===== config.mk =====
export PLATFORM = ihp-sg13g2
export DESIGN_NAME = engine_host_bridge_flat
export DESIGN_NICKNAME = d
export VERILOG_FILES = /design/src/rtl/engine_host_bridge_if.sv /design/src/rtl/engine_host_bridge.sv /design/src/flat_wrapper.sv
export SDC_FILE = /design/constraint.sdc
export NUM_CORES = 1
export LEC_CHECK = 0
export BUFFER_PORTS_ARGS = -buffer_cell sg13g2_buf_4
export CAP_MARGIN = 30
export CORE_ASPECT_RATIO = 0.5
export CORE_UTILIZATION = 50
export CTS_BUF_LIST = sg13g2_buf_8 sg13g2_buf_16
export DETAILED_ROUTE_END_ITERATION = 12
export PLACE_DENSITY = 0.79
export RECOVER_POWER = 25
export REMOVE_ABC_BUFFERS = 1
export SYNTH_ARGS = -nofsm -noshare
export SYNTH_HDL_FRONTEND = slang
export SYNTH_SLANG_ARGS = --single-unit

===== constraint.sdc =====
create_clock -name clk -period 3 [get_ports clk]
set_clock_uncertainty 0.2 [all_clocks]
set_input_delay 0.6 -clock clk [delete_from_list [all_inputs] [get_ports clk]]
set_output_delay 0.6 -clock clk [all_outputs]
set_load 0.005 [all_outputs]

===== src/rtl/engine_host_bridge_if.sv =====
// Signal bundle between the engine channels (LEI Z3, PEE Python), the host mailbox and the bridge.
// The master modport is the bridge; the slave modport is everything around it.
interface engine_host_bridge_if;
  logic        z3_req;
  logic [31:0] z3_formula_addr;
  logic        z3_ack;
  logic [31:0] z3_result;
  logic        z3_sat;
  logic [31:0] z3_cert_hash;

  logic        python_req;
  logic [31:0] python_code_addr;
  logic        python_ack;
  logic [31:0] python_result;
  logic        python_error;

  logic        host_req_valid;
  logic        host_req_ready;
  logic        host_req_kind;
  logic [31:0] host_req_addr;
  logic        host_resp_valid;
  logic [31:0] host_resp_data;
  logic [31:0] host_resp_aux;
  logic        host_resp_flag;

  logic        bridge_busy;
  logic [15:0] timeout_count;
  logic [15:0] spurious_count;

  modport master (
    input  z3_req, z3_formula_addr, python_req, python_code_addr,
    input  host_req_ready, host_resp_valid, host_resp_data, host_resp_aux, host_resp_flag,
    output z3_ack, z3_result, z3_sat, z3_cert_hash,
    output python_ack, python_result, python_error,
    output host_req_valid, host_req_kind, host_req_addr,
    output bridge_busy, timeout_count, spurious_count
  );

  modport slave (
    output z3_req, z3_formula_addr, python_req, python_code_addr,
    output host_req_ready, host_resp_valid, host_resp_data, host_resp_aux, host_resp_flag,
    input  z3_ack, z3_result, z3_sat, z3_cert_hash,
    input  python_ack, python_result, python_error,
    input  host_req_valid, host_req_kind, host_req_addr,
    input  bridge_busy, timeout_count, spurious_count
  );
endinterface


===== src/rtl/engine_host_bridge.sv =====
// Shares one host mailbox between the Z3 and Python engine channels: round-robin on ties,
// per-transaction timeout with synthesized error responses, spurious response accounting.
//
//   state | meaning
//   IDLE  | sampling z3_req / python_req, no transaction open
//   ISSUE | host_req_valid held with latched kind/addr until host_req_ready
//   WAIT  | request accepted, counting cycles until host response or timeout
//   DONE  | response buffered; publish it with a one-cycle ack next edge
module engine_host_bridge #(
  parameter int TIMEOUT_CYCLES = 1024
) (
  input logic                  clk,
  input logic                  rst_n,
  engine_host_bridge_if.master bus
);

  typedef enum logic [1:0] {IDLE, ISSUE, WAIT, DONE} state_t;

  localparam logic        KIND_Z3 = 1'b0;
  localparam logic        KIND_PY = 1'b1;
  localparam logic [15:0] WAIT_LAST = 16'(TIMEOUT_CYCLES - 1);

  state_t      state, state_nxt;
  logic        kind_q, kind_nxt;
  logic [31:0] addr_q;
  logic [15:0] wait_cnt;
  logic        last_grant;

  logic        grant_go, xfer, resp_take, timeout_hit, ack_go, spurious;

  logic [31:0] buf_data, buf_aux;
  logic        buf_flag;

  logic        z3_ack_q, z3_sat_q, py_ack_q, py_err_q;
  logic [31:0] z3_res_q, z3_cert_q, py_res_q;
  logic [15:0] to_cnt, sp_cnt;

  always_ff @(posedge clk or negedge rst_n) begin
    if (!rst_n) state <= IDLE;
    else        state <= state_nxt;
  end

  always_comb begin
    state_nxt   = state;
    kind_nxt    = kind_q;
    grant_go    = 1'b0;
    xfer        = 1'b0;
    resp_take   = 1'b0;
    timeout_hit = 1'b0;
    ack_go      = 1'b0;
    spurious    = 1'b0;
    unique case (state)
      IDLE: begin
        spurious = bus.host_resp_valid;
        if (bus.z3_req && bus.python_req) begin
          grant_go = 1'b1;
          kind_nxt = ~last_grant;
        end else if (bus.z3_req) begin
          grant_go = 1'b1;
          kind_nxt = KIND_Z3;
        end else if (bus.python_req) begin
          grant_go = 1'b1;
          kind_nxt = KIND_PY;
        end
        if (grant_go) state_nxt = ISSUE;
      end
      ISSUE: begin
        spurious = bus.host_resp_valid;
        if (bus.host_req_ready) begin
          xfer      = 1'b1;
          state_nxt = WAIT;
        end
      end
      WAIT: begin
        // A response landing on the last allowed cycle still counts as a real completion.
        if (bus.host_resp_valid) begin
          resp_take = 1'b1;
          state_nxt = DONE;
        end else if (wait_cnt == WAIT_LAST) begin
          timeout_hit = 1'b1;
          state_nxt   = DONE;
        end
      end
      DONE: begin
        spurious  = bus.host_resp_valid;
        ack_go    = 1'b1;
        state_nxt = IDLE;
      end
      default: state_nxt = IDLE;
    endcase
  end

  always_ff @(posedge clk or negedge rst_n) begin
    if (!rst_n) begin
      kind_q     <= KIND_Z3;
      addr_q     <= '0;
      wait_cnt   <= '0;
      last_grant <= KIND_PY;
      buf_data   <= '0;
      buf_aux    <= '0;
      buf_flag   <= 1'b0;
      z3_ack_q   <= 1'b0;
      z3_res_q   <= '0;
      z3_sat_q   <= 1'b0;
      z3_cert_q  <= '0;
      py_ack_q   <= 1'b0;
      py_res_q   <= '0;
      py_err_q   <= 1'b0;
      to_cnt     <= '0;
      sp_cnt     <= '0;
    end else begin
      z3_ack_q <= 1'b0;
      py_ack_q <= 1'b0;

      if (grant_go) begin
        kind_q <= kind_nxt;
        addr_q <= (kind_nxt == KIND_PY) ? bus.python_code_addr : bus.z3_formula_addr;
      end

      if (xfer)               wait_cnt <= '0;
      else if (state == WAIT) wait_cnt <= wait_cnt + 16'd1;

      if (resp_take) begin
        buf_data <= bus.host_resp_data;
        buf_aux  <= bus.host_resp_aux;
        buf_flag <= bus.host_resp_flag;
      end else if (timeout_hit) begin
        buf_data <= (kind_q == KIND_PY) ? 32'h0 : 32'hFFFF_FFFF;
        buf_aux  <= 32'h0;
        buf_flag <= (kind_q == KIND_PY);
        if (to_cnt != 16'hFFFF) to_cnt <= to_cnt + 16'd1;
      end

      if (spurious && sp_cnt != 16'hFFFF) sp_cnt <= sp_cnt + 16'd1;

      // Results are published together with the ack so the other channel never moves.
      if (ack_go) begin
        last_grant <= kind_q;
        if (kind_q == KIND_Z3) begin
          z3_ack_q  <= 1'b1;
          z3_res_q  <= buf_data;
          z3_cert_q <= buf_aux;
          z3_sat_q  <= buf_flag;
        end else begin
          py_ack_q <= 1'b1;
          py_res_q <= buf_data;
          py_err_q <= buf_flag;
        end
      end
    end
  end

  assign bus.host_req_valid = (state == ISSUE);
  assign bus.host_req_kind  = kind_q;
  assign bus.host_req_addr  = addr_q;
  assign bus.bridge_busy    = (state != IDLE);
  assign bus.z3_ack         = z3_ack_q;
  assign bus.z3_result      = z3_res_q;
  assign bus.z3_sat         = z3_sat_q;
  assign bus.z3_cert_hash   = z3_cert_q;
  assign bus.python_ack     = py_ack_q;
  assign bus.python_result  = py_res_q;
  assign bus.python_error   = py_err_q;
  assign bus.timeout_count  = to_cnt;
  assign bus.spurious_count = sp_cnt;

endmodule


===== src/flat_wrapper.sv =====
// flat-port wrapper written by rule: the top's interface ports become plain ports
module engine_host_bridge_flat 
#(
  parameter int TIMEOUT_CYCLES = 1024
)
  (clk, rst_n, bus_z3_req, bus_z3_formula_addr, bus_python_req, bus_python_code_addr, bus_host_req_ready, bus_host_resp_valid, bus_host_resp_data, bus_host_resp_aux, bus_host_resp_flag, bus_z3_ack, bus_z3_result, bus_z3_sat, bus_z3_cert_hash, bus_python_ack, bus_python_result, bus_python_error, bus_host_req_valid, bus_host_req_kind, bus_host_req_addr, bus_bridge_busy, bus_timeout_count, bus_spurious_count);
  engine_host_bridge_if bus_i ();
  input logic clk;
  input logic rst_n;
  input wire logic [$bits(bus_i.z3_req)-1:0] bus_z3_req;
  input wire logic [$bits(bus_i.z3_formula_addr)-1:0] bus_z3_formula_addr;
  input wire logic [$bits(bus_i.python_req)-1:0] bus_python_req;
  input wire logic [$bits(bus_i.python_code_addr)-1:0] bus_python_code_addr;
  input wire logic [$bits(bus_i.host_req_ready)-1:0] bus_host_req_ready;
  input wire logic [$bits(bus_i.host_resp_valid)-1:0] bus_host_resp_valid;
  input wire logic [$bits(bus_i.host_resp_data)-1:0] bus_host_resp_data;
  input wire logic [$bits(bus_i.host_resp_aux)-1:0] bus_host_resp_aux;
  input wire logic [$bits(bus_i.host_resp_flag)-1:0] bus_host_resp_flag;
  output wire logic [$bits(bus_i.z3_ack)-1:0] bus_z3_ack;
  output wire logic [$bits(bus_i.z3_result)-1:0] bus_z3_result;
  output wire logic [$bits(bus_i.z3_sat)-1:0] bus_z3_sat;
  output wire logic [$bits(bus_i.z3_cert_hash)-1:0] bus_z3_cert_hash;
  output wire logic [$bits(bus_i.python_ack)-1:0] bus_python_ack;
  output wire logic [$bits(bus_i.python_result)-1:0] bus_python_result;
  output wire logic [$bits(bus_i.python_error)-1:0] bus_python_error;
  output wire logic [$bits(bus_i.host_req_valid)-1:0] bus_host_req_valid;
  output wire logic [$bits(bus_i.host_req_kind)-1:0] bus_host_req_kind;
  output wire logic [$bits(bus_i.host_req_addr)-1:0] bus_host_req_addr;
  output wire logic [$bits(bus_i.bridge_busy)-1:0] bus_bridge_busy;
  output wire logic [$bits(bus_i.timeout_count)-1:0] bus_timeout_count;
  output wire logic [$bits(bus_i.spurious_count)-1:0] bus_spurious_count;
  assign bus_i.z3_req = bus_z3_req;
  assign bus_i.z3_formula_addr = bus_z3_formula_addr;
  assign bus_i.python_req = bus_python_req;
  assign bus_i.python_code_addr = bus_python_code_addr;
  assign bus_i.host_req_ready = bus_host_req_ready;
  assign bus_i.host_resp_valid = bus_host_resp_valid;
  assign bus_i.host_resp_data = bus_host_resp_data;
  assign bus_i.host_resp_aux = bus_host_resp_aux;
  assign bus_i.host_resp_flag = bus_host_resp_flag;
  assign bus_z3_ack = bus_i.z3_ack;
  assign bus_z3_result = bus_i.z3_result;
  assign bus_z3_sat = bus_i.z3_sat;
  assign bus_z3_cert_hash = bus_i.z3_cert_hash;
  assign bus_python_ack = bus_i.python_ack;
  assign bus_python_result = bus_i.python_result;
  assign bus_python_error = bus_i.python_error;
  assign bus_host_req_valid = bus_i.host_req_valid;
  assign bus_host_req_kind = bus_i.host_req_kind;
  assign bus_host_req_addr = bus_i.host_req_addr;
  assign bus_bridge_busy = bus_i.bridge_busy;
  assign bus_timeout_count = bus_i.timeout_count;
  assign bus_spurious_count = bus_i.spurious_count;
  engine_host_bridge #(.TIMEOUT_CYCLES(TIMEOUT_CYCLES)) u_core (.clk(clk), .rst_n(rst_n), .bus(bus_i));
endmodule

==> results of run 1 <==
-- cells by family after synthesis --
logic type	count (synthesis)
compound gates	134
xor+xnor	18
buf+inv	151
flops	249
mux	141
simple gates	192
-- layout make-up --
type                    count  area share
inverters                  88      0.0186
flip-flops and latches    249       0.473
repair buffers            405       0.198
clock inverters             1    0.000211
multi-input cells         485       0.237
clock buffers              42      0.0738
-- flip-flops by register name (all words and copies together), names as in the netlist, 2 cells and up --
signal,count
u_core.bus.timeout_count,16
u_core.wait_cnt,16
u_core.state,2
u_core.bus.z3_cert_hash,32
u_core.buf_data,32
u_core.buf_aux,32
u_core.bus.spurious_count,16
u_core.bus.z3_result,32
u_core.bus.host_req_addr,32
u_core.bus.python_result,32
-- power breakdown --
group          switching [W]  internal, W
clock               0.000978      0.00204
sequential          0.000530      0.00627
combinational        0.00114      0.00179
total                0.00265       0.0101
-- path summary, 6_finish.rpt --
| path | end | slack, ns | depth (start not counted) |
|---|---|---|---|
| worst max-delay path | u_core.buf_data[23] | 0.85 | 8 |
| worst min-delay path | u_core.bus.python_result[30] | 0.08 | 2 |
| worst max register to register | u_core.buf_data[23] | 0.85 | 8 |
| worst min register to register | u_core.bus.python_result[30] | 0.08 | 2 |
| max in group asynchronous | u_core.bus.python_result[31] | 1.26 | 4 |
| min in group asynchronous | u_core.bus.timeout_count[6] | 0.53 | 1 |
-- metal layers --
metal   wire length (um)  vias to the layer above
Metal5                 0                        -
Metal2             27600                     3800
Metal4              1340                        0
Metal1                 -                     3997
Metal3             14100                      173
-- worst register-to-register path, stage by stage, from the launching register on --
cell      delay [ns]
dfrbpq_1        0.22
and4_1          0.21
nand4_1         0.35
o21ai_1         0.22
nand2_2         0.12
buf_1           0.18
buf_1           0.16
buf_1           0.18
a221oi_1        0.16
-- metrics by stage --
| stage | setup slack (ns) | util | hold slack (ns) | power, W | area (um2) |
|---|---|---|---|---|---|
| floorplan | 0.0000675 | - | 0.0702 | 0.00818 | 18800 |
| global placement | 0.858 | 0.633 | 0.0784 | 0.00973 | 23900 |
| detailed placement | 0.826 | 0.633 | 0.0791 | 0.00985 | 23900 |
| CTS | 0.893 | 0.683 | 0.0857 | 0.0129 | 25800 |
| global route | 0.731 | 0.682 | 0.0894 | 0.0132 | 25800 |
| finish | 0.850 | 0.682 | 0.0755 | 0.0128 | 25800 |
-- layout by cell type, fill, tap and decap left out, drive strengths merged, types with 2 or more instances in the layout --
cell | netlist | layout
nand2 | 57 | 57
o21ai | 47 | 47
xor2 | 7 | 7
inv | 88 | 89
dlygate4sd2 | 0 | 46
a22oi | 2 | 2
and2 | 38 | 38
nor2 | 26 | 26
nand2b | 5 | 5
or2 | 3 | 3
mux2 | 141 | 141
and3 | 3 | 3
buf | 63 | 401
nor2b | 4 | 4
nand4 | 15 | 15
nand3 | 18 | 18
a21o | 39 | 39
and4 | 6 | 6
a221oi | 33 | 33
nor3 | 9 | 9
xnor2 | 11 | 11
a21oi | 13 | 13
nor4 | 6 | 6
dfrbpq | 249 | 249
==> results_dict.tcl, run 1 <==
set metrics [dict create \
    outcome "finished, final reports clean" \
    worstSkewPairLatency_ns 0.25 \
    synth_compound_area_frac 0.0795 \
    h-tree-depth 3 \
    cp_top_family "simple AND/OR/NAND/NOR gates" \
    cpMaxStageDelayCell "nand4_1" \
    initial_core_util 0.512 \
    finalNetCount 1405 \
    crit_path_frequent_cell "buf_1" \
    synth_area_mm2 0.0194 \
    yosys.area.top_type_share 0.630 \
    die_h_um 174 \
    vias 7970 \
    yosysMostFrequentCell "dfrbpq_1" \
    gp_congestion 0.479 \
    dp_hpwl_um 34200 \
    ios 302 \
    power.static_leakage_nw 990 \
    multi_input_area_mm2 0.00611 \
    critical_path.endpoint_type "flip-flop" \
    fin_cells 1270 \
    wl_per_cell_um 33.9 \
    max_slew.worst_pin.slew_ns 0.510 \
    grt_pass1_wl_um 64700 \
    synth-main-ff-cell "dfrbpq_1" \
    ys_seq_area_frac 0.630 \
    nWellTaps 0 \
    clk_pin_slew_worst_paths_ns 0.02 \
    viasPerCell 6.28 \
    clkSinkCount 249 \
    hp-class "reg -> reg" \
    grt_busiest_layer "Metal2" \
    reg2reg_from "u_core.wait_cnt[0]" \
    maxCapViolations 0 \
    worstHoldStart "u_core.bus.python_result[30]" \
    core_mm2 0.0378 \
    synth_xor_xnor_area_share 0.0135 \
    yosys_warnings 1 \
    crit_start "u_core.wait_cnt[0]" \
    worst-path-buf-inv 3 \
    cts-root-buf "buf_16" \
    drtIter0Drc 455 \
    synth_comb_area_leader "multiplexers" \
    cp_data_required_time_ns 2.90 \
    diodes 0 \
    rows 36 \
    drt_first_pass_iters 5 \
    metal2_usage 0.298 \
    path_cells "and4_1, nand4_1, o21ai_1, nand2_2, buf_1, buf_1, buf_1, a221oi_1" \
    drv_fanout 0 \
    drv_slew 0 \
    dp.cells 1227 \
    cts_resized 0 \
    setup_tns_ns 0 \
    antenna_found_initial 0 \
    power_density_mw_per_mm2 494 \
    yosysTopAreaCell "dfrbpq_1" \
    ys_ff_latch 249 \
    vdd_drop_max_uv 5940 \
    grt_use_metal4 0.00524 \
    grt_max_degree 9 \
    grt_overflow 0 \
    synth_common_cells "249 x dfrbpq_1, 141 x mux2_1, 88 x inv_1, 56 x nand2_1, 47 x o21ai_1" \
    grt_usage 0.101 \
    area_growth_pct 33.3 \
    synth_cell_types 32 \
    muxShareOfSynthArea 0.132 \
    finalWirelength_um 43000 \
    start_kind "flip-flop" \
    seqCellArea_mm2 0.0122 \
    slew_headroom 0.797 \
    die_x_um 313 \
    numCtsBuffers 41 \
    cp.arrival_ns 2.05 \
    drc_errors 0 \
    cts_setup_buffers 0 \
    grt_util_metal3 0.119 \
    clock.fmax_mhz 465 \
    clk_path_buf_depth 3 \
    synth_area_leaders "dfrbpq_1 63%, mux2_1 13%, a21o_1 2.6%" \
    numPortBuffers 301 \
    grt_pass1_vias 8284 \
    finalHoldViolations 0 \
    path_class "reg -> reg" \
    crit_path_max_incr_delay_ns 0.35 \
    fp.dieArea_mm2 0.0546 \
    finalCritPeriodShare 0.717 \
    drive_above_1_share 0.243 \
    syn_inst 885 \
    timing.final.crit_period_ns 2.15 \
    rsz0062_at_grt "false" \
    ant_nets 0 \
    cts_tree "done" \
    synth_area_per_cell_um2 21.9 \
    holdBufCountCts 0 \
    setup_viol_count_final 0 \
    yosys.area_share.simple 0.0904 \
    fillers 1588 \
    path_max_fanout 8 \
]
(Power assumes the default switching activity.)
==> inputs of run 2 (changes only) <==
--- a/config.mk
+++ b/config.mk
@@ -8,7 +8,7 @@
 export BUFFER_PORTS_ARGS = -buffer_cell sg13g2_buf_4
 export CAP_MARGIN = 30
 export CORE_ASPECT_RATIO = 0.5
-export CORE_UTILIZATION = 50
+export CORE_UTILIZATION = 48
 export CTS_BUF_LIST = sg13g2_buf_8 sg13g2_buf_16
 export DETAILED_ROUTE_END_ITERATION = 12
 export PLACE_DENSITY = 0.79
==> constraint.sdc (replaced) <==
create_clock -name clk -period 1.9 [get_ports clk]
set_clock_uncertainty 0.2 [all_clocks]
set_input_delay 0.38 -clock clk [delete_from_list [all_inputs] [get_ports clk]]
set_output_delay 0.38 -clock clk [all_outputs]
set_load 0.005 [all_outputs]
==> results_dict.tcl, run 2 (synthesis results as in run 1) <==
set metrics [dict create \
    antenna_found_initial 0 \
    p_int_w 0.0161 \
    finalCritPeriodShare 0.907 \
    cp.arrival_ns 1.62 \
    grt_pass1_wl_um 64000 \
    holdPathStages 2 \
    final_cell_mix "301 x buf_4, 249 x dfrbpq_1, 141 x mux2_1" \
    drt_first_pass_iters 5 \
    clk_pin_slew_worst_paths_ns 0.02 \
    wl_metal4_um 935 \
    numCtsBuffers 41 \
    initial_core_util 0.488 \
    fillers 1744 \
    clock.fmax_mhz 581 \
    drv_slew 0 \
    critical_path.endpoint_type "flip-flop" \
    cts_resized 0 \
    max_slew.worst_pin.slew_ns 0.364 \
    sw_frac_of_total 0.208 \
    power_frac_comb 0.235 \
    clk_path_buf_depth 3 \
    holdBufCountCts 0 \
    ant_nets 0 \
    die_h_um 177 \
    drt-metal2-wl_um 27100 \
    drive_above_1_share 0.279 \
    cts_tree "done" \
    drv_fanout 0 \
    dp_hpwl_um 34300 \
    numPortBuffers 301 \
    hp-class "reg -> reg" \
    setup_viol_count_final 0 \
    cts-root-buf "buf_16" \
    slew_headroom 0.855 \
    clkSinkCount 249 \
    grt_max_degree 9 \
    maxCapViolations 0 \
    p_switching_w 0.00424 \
    area_growth_pct 34.5 \
    rows 37 \
    worstSkewPairLatency_ns 0.25 \
    core_mm2 0.0397 \
    p_seq_frac 0.531 \
    start_kind "flip-flop" \
    finalNetCount 1428 \
    rrSetupSlack_ns 0.18 \
    viasPerCell 6.27 \
    outcome "finished, final reports clean" \
    vdd_drop_max_uv 49700 \
    drtIter0Drc 591 \
    worstHoldStart "u_core.bus.python_result[9]" \
    seqCellArea_mm2 0.0122 \
    fp.dieArea_mm2 0.0565 \
    cts_setup_buffers 0 \
    diodes 0 \
    path_max_fanout 8 \
    grt_overflow 0 \
    timing.final.crit_period_ns 1.72 \
    vias 8111 \
    grt_usage 0.0971 \
    dp.cells 1250 \
    ios 302 \
    cp_data_required_time_ns 1.79 \
    timing.rr.end "u_core.buf_data[27]" \
    finalWirelength_um 42800 \
    grt_pass1_vias 8363 \
    final_common_cell "buf_4" \
    drc_errors 0 \
    metal3WireLength_um 14800 \
    die_x_um 319 \
    reg2reg_from "u_core.wait_cnt[0]" \
    power_density_mw_per_mm2 781 \
    hold-worst-slack_ns 0.0850 \
    wl_per_cell_um 33.1 \
    fin_cells 1293 \
    nWellTaps 0 \
    hold-path-endpoint "u_core.bus.python_result[9]" \
    h-tree-depth 3 \
    path_class "reg -> reg" \
    power.static_leakage_nw 1100 \
    rr_worst_depth 7 \
    finalHoldViolations 0 \
    clockPowerShare 0.235 \
    multi_input_area_mm2 0.00611 \
    gp_congestion 0.510 \
    rsz0062_at_grt "false" \
]
-- run 2: changes by cell type in the layout (fill, tap and decap cells not counted), sizes merged --
| cell | previous run | this run |
|---|---|---|
| dlygate4sd2 | 46 | 0 |
| buf | 401 | 470 |
-- run 2: metrics by stage --
stage	TNS, ns	cell area [um2]	utilization	setup slack [ns]	total power, W
detailed placement	0	24200	0.610	0.197	0.0156
global route	0	26000	0.657	0.0701	0.0211
global placement	0	24200	0.610	0.248	0.0155
CTS	0	26100	0.658	0.213	0.0204
finish	0	26000	0.657	0.177	0.0203
floorplan	-112.29	18800	-	-1.10	0.0129
-- run 2: worst max path at each step --
stage,depth (start not counted),startpoint,end,slack (ns)
CTS,7,u_core.wait_cnt[0],u_core.buf_aux[31],0.21
detailed placement,6,bus_host_resp_valid,u_core.bus.timeout_count[14],0.20
floorplan,3,u_core.state[0],u_core.bus.z3_cert_hash[0],-1.10
global route,7,u_core.wait_cnt[0],u_core.buf_data[24],0.07
global placement,6,bus_host_resp_valid,u_core.buf_data[24],0.25
finish,7,u_core.wait_cnt[0],u_core.buf_data[27],0.18
-- run 2: critical path, stage by stage, from the launching register on --
cell      delay [ns]
dfrbpq_1        0.24
and4_1          0.21
nand4_1         0.18
o21ai_1         0.15
nand2_2         0.08
buf_2           0.14
buf_1           0.17
a221oi_1        0.19
-- run 2: per-layer routing --
metal / share of wire / track usage
Metal2: 0.63 / 0.285
Metal3: 0.34 / 0.123
Metal4: 0.022 / 0
Metal5: 0.00021 / 0
-- run 2: final cells by class --
class / instances / area share
timing repair buffer: 428 / 0.205
clock buffer: 42 / 0.0731
clock inverter: 1 / 0.000209
inverter: 88 / 0.0184
sequential: 249 / 0.468
multi-input combinational: 485 / 0.235
-- run 2: power by group through the flow --
stage / Clock, W / Combinational, W / Sequential [W]
after floorplan: 0 / 0.00239 / 0.0105
after global placement: 0 / 0.00467 / 0.0108
after detailed placement: 0 / 0.00480 / 0.0108
after CTS: 0.00480 / 0.00482 / 0.0108
after global routing: 0.00499 / 0.00513 / 0.0110
final: 0.00477 / 0.00477 / 0.0108
==> inputs of run 3 (changes only) <==
--- a/config.mk
+++ b/config.mk
@@ -11,7 +11,7 @@
 export CORE_UTILIZATION = 48
 export CTS_BUF_LIST = sg13g2_buf_8 sg13g2_buf_16
 export DETAILED_ROUTE_END_ITERATION = 12
-export PLACE_DENSITY = 0.79
+export PLACE_DENSITY = 0.78
 export RECOVER_POWER = 25
 export REMOVE_ABC_BUFFERS = 1
 export SYNTH_ARGS = -nofsm -noshare
==> results_dict.tcl, run 3 (synthesis results as in run 1) <==
set metrics [dict create \
    grt_pass1_wl_um 64000 \
    rsz0062_at_grt "false" \
    grt_usage 0.0967 \
    drv_slew 0 \
    drc_errors 0 \
    timing.rr.end "u_core.buf_data[17]" \
    cp.arrival_ns 1.65 \
    fp.dieArea_mm2 0.0565 \
    diodes 0 \
    crit_end "u_core.buf_data[17]" \
    vias 7923 \
    ios 302 \
    path_class "reg -> reg" \
    wl_per_cell_um 33.1 \
    cts_tree "done" \
    rrSetupSlack_ns 0.15 \
    nWellTaps 0 \
    rows 37 \
    grt_pass1_vias 8352 \
    start_kind "flip-flop" \
    drive_above_1_share 0.287 \
    rr_worst_depth 7 \
    gp_congestion 0.477 \
    grt_overflow 0 \
    finalHoldViolations 0 \
    reg2reg_from "u_core.wait_cnt[0]" \
    h-tree-depth 3 \
    finalWirelength_um 42500 \
    final_cell_mix "300 x buf_4, 249 x dfrbpq_1, 141 x mux2_1" \
    vdd_drop_max_uv 12900 \
    path_max_fanout 8 \
    grt_max_degree 9 \
    finalNetCount 1419 \
    drtIter0Drc 459 \
    die_h_um 177 \
    initial_core_util 0.488 \
    die_x_um 319 \
    area_growth_pct 34.6 \
    maxCapViolations 0 \
    clkSinkCount 249 \
    slew_headroom 0.866 \
    critical_path.endpoint_type "flip-flop" \
    dp_hpwl_um 34300 \
    final_common_cell "buf_4" \
    drv_fanout 0 \
    clk_pin_slew_worst_paths_ns 0.02 \
    power.static_leakage_nw 1100 \
    cts-root-buf "buf_16" \
    ant_nets 0 \
    finalCritPeriodShare 0.922 \
    numCtsBuffers 41 \
    numPortBuffers 301 \
    hp-class "reg -> reg" \
    cts_setup_buffers 0 \
    viasPerCell 6.17 \
    setup_viol_count_final 0 \
    hold-worst-slack_ns 0.0855 \
    antenna_found_initial 0 \
    outcome "finished, final reports clean" \
    clk_path_buf_depth 3 \
    max_slew.worst_pin.slew_ns 0.336 \
    power_density_mw_per_mm2 781 \
    cp_data_required_time_ns 1.80 \
    holdBufCountCts 0 \
    worstSkewPairLatency_ns 0.25 \
    drt_first_pass_iters 4 \
    clock.fmax_mhz 571 \
    cts_resized 0 \
    crit_start "u_core.wait_cnt[0]" \
    setup_tns_ns 0 \
    core_mm2 0.0397 \
    timing.final.crit_period_ns 1.75 \
]
==> run 3: cell types whose count changed in the layout (fill, tap and decap cells not counted) <==
cell	before	now
buf_1	118	101
buf_2	6	10
buf_4	301	300
buf_8	3	8
==> run 3: final cells by class <==
type | count | area [um2]
fillers | 1769 | 13600
flip-flops and latches | 249 | 12200
multi-input cells | 485 | 6110
repair buffers | 419 | 5370
clock buffers | 42 | 1910
inverters | 88 | 479
clock inverters | 1 | 5.44
==> run 3: power breakdown <==
part / total, W / internal [W] / switching (W)
Sequential: 0.0108 / 0.00991 / 0.000869
Combinational: 0.00481 / 0.00300 / 0.00182
Clock: 0.00477 / 0.00322 / 0.00155
Total: 0.0204 / 0.0161 / 0.00424
==> run 3: worst min path at each step <==
stage,startpoint,end,slack [ns],depth (start not counted)
2_1_floorplan,u_core.bus.python_error,u_core.bus.python_error,0.07,2
5_1_grt,bus_host_resp_data[4],u_core.buf_data[4],0.09,3
3_5_place_dp,u_core.bus.python_result[10],u_core.bus.python_result[10],0.08,2
6_report,u_core.bus.python_result[29],u_core.bus.python_result[29],0.09,2
3_3_place_gp,u_core.bus.python_result[27],u_core.bus.python_result[27],0.08,2
4_1_cts,bus_host_resp_data[4],u_core.buf_data[4],0.08,3
==> run 3: stage by stage <==
stage                     utilization  instance area (um2)  power (W)  setup WS [ns]  cells
after floorplan                     -                18800     0.0129          -1.10    822
after global placement          0.610                24200     0.0155          0.238   1239
after detailed placement        0.610                24200     0.0157          0.133   1241
after CTS                       0.659                26100     0.0205          0.186   1284
after global routing            0.657                26100     0.0211         0.0560   1284
final                           0.657                26100     0.0204          0.148   1284
==> run 3: per-layer routing <==
metal / wire, um / vias up / GRT usage
Metal5: 0 / - / 0
Metal4: 931 / 0 / 0.00101
Metal3: 14100 / 157 / 0.119
Metal2: 27400 / 3742 / 0.287
Metal1: - / 4024 / -
==> run 3: worst max-delay path: stages, from the launching register on <==
cell	delay, ns
dfrbpq_1	0.22
and4_1	0.21
nand4_1	0.16
o21ai_1	0.15
nand2_2	0.12
buf_1	0.19
buf_1	0.19
a221oi_1	0.16
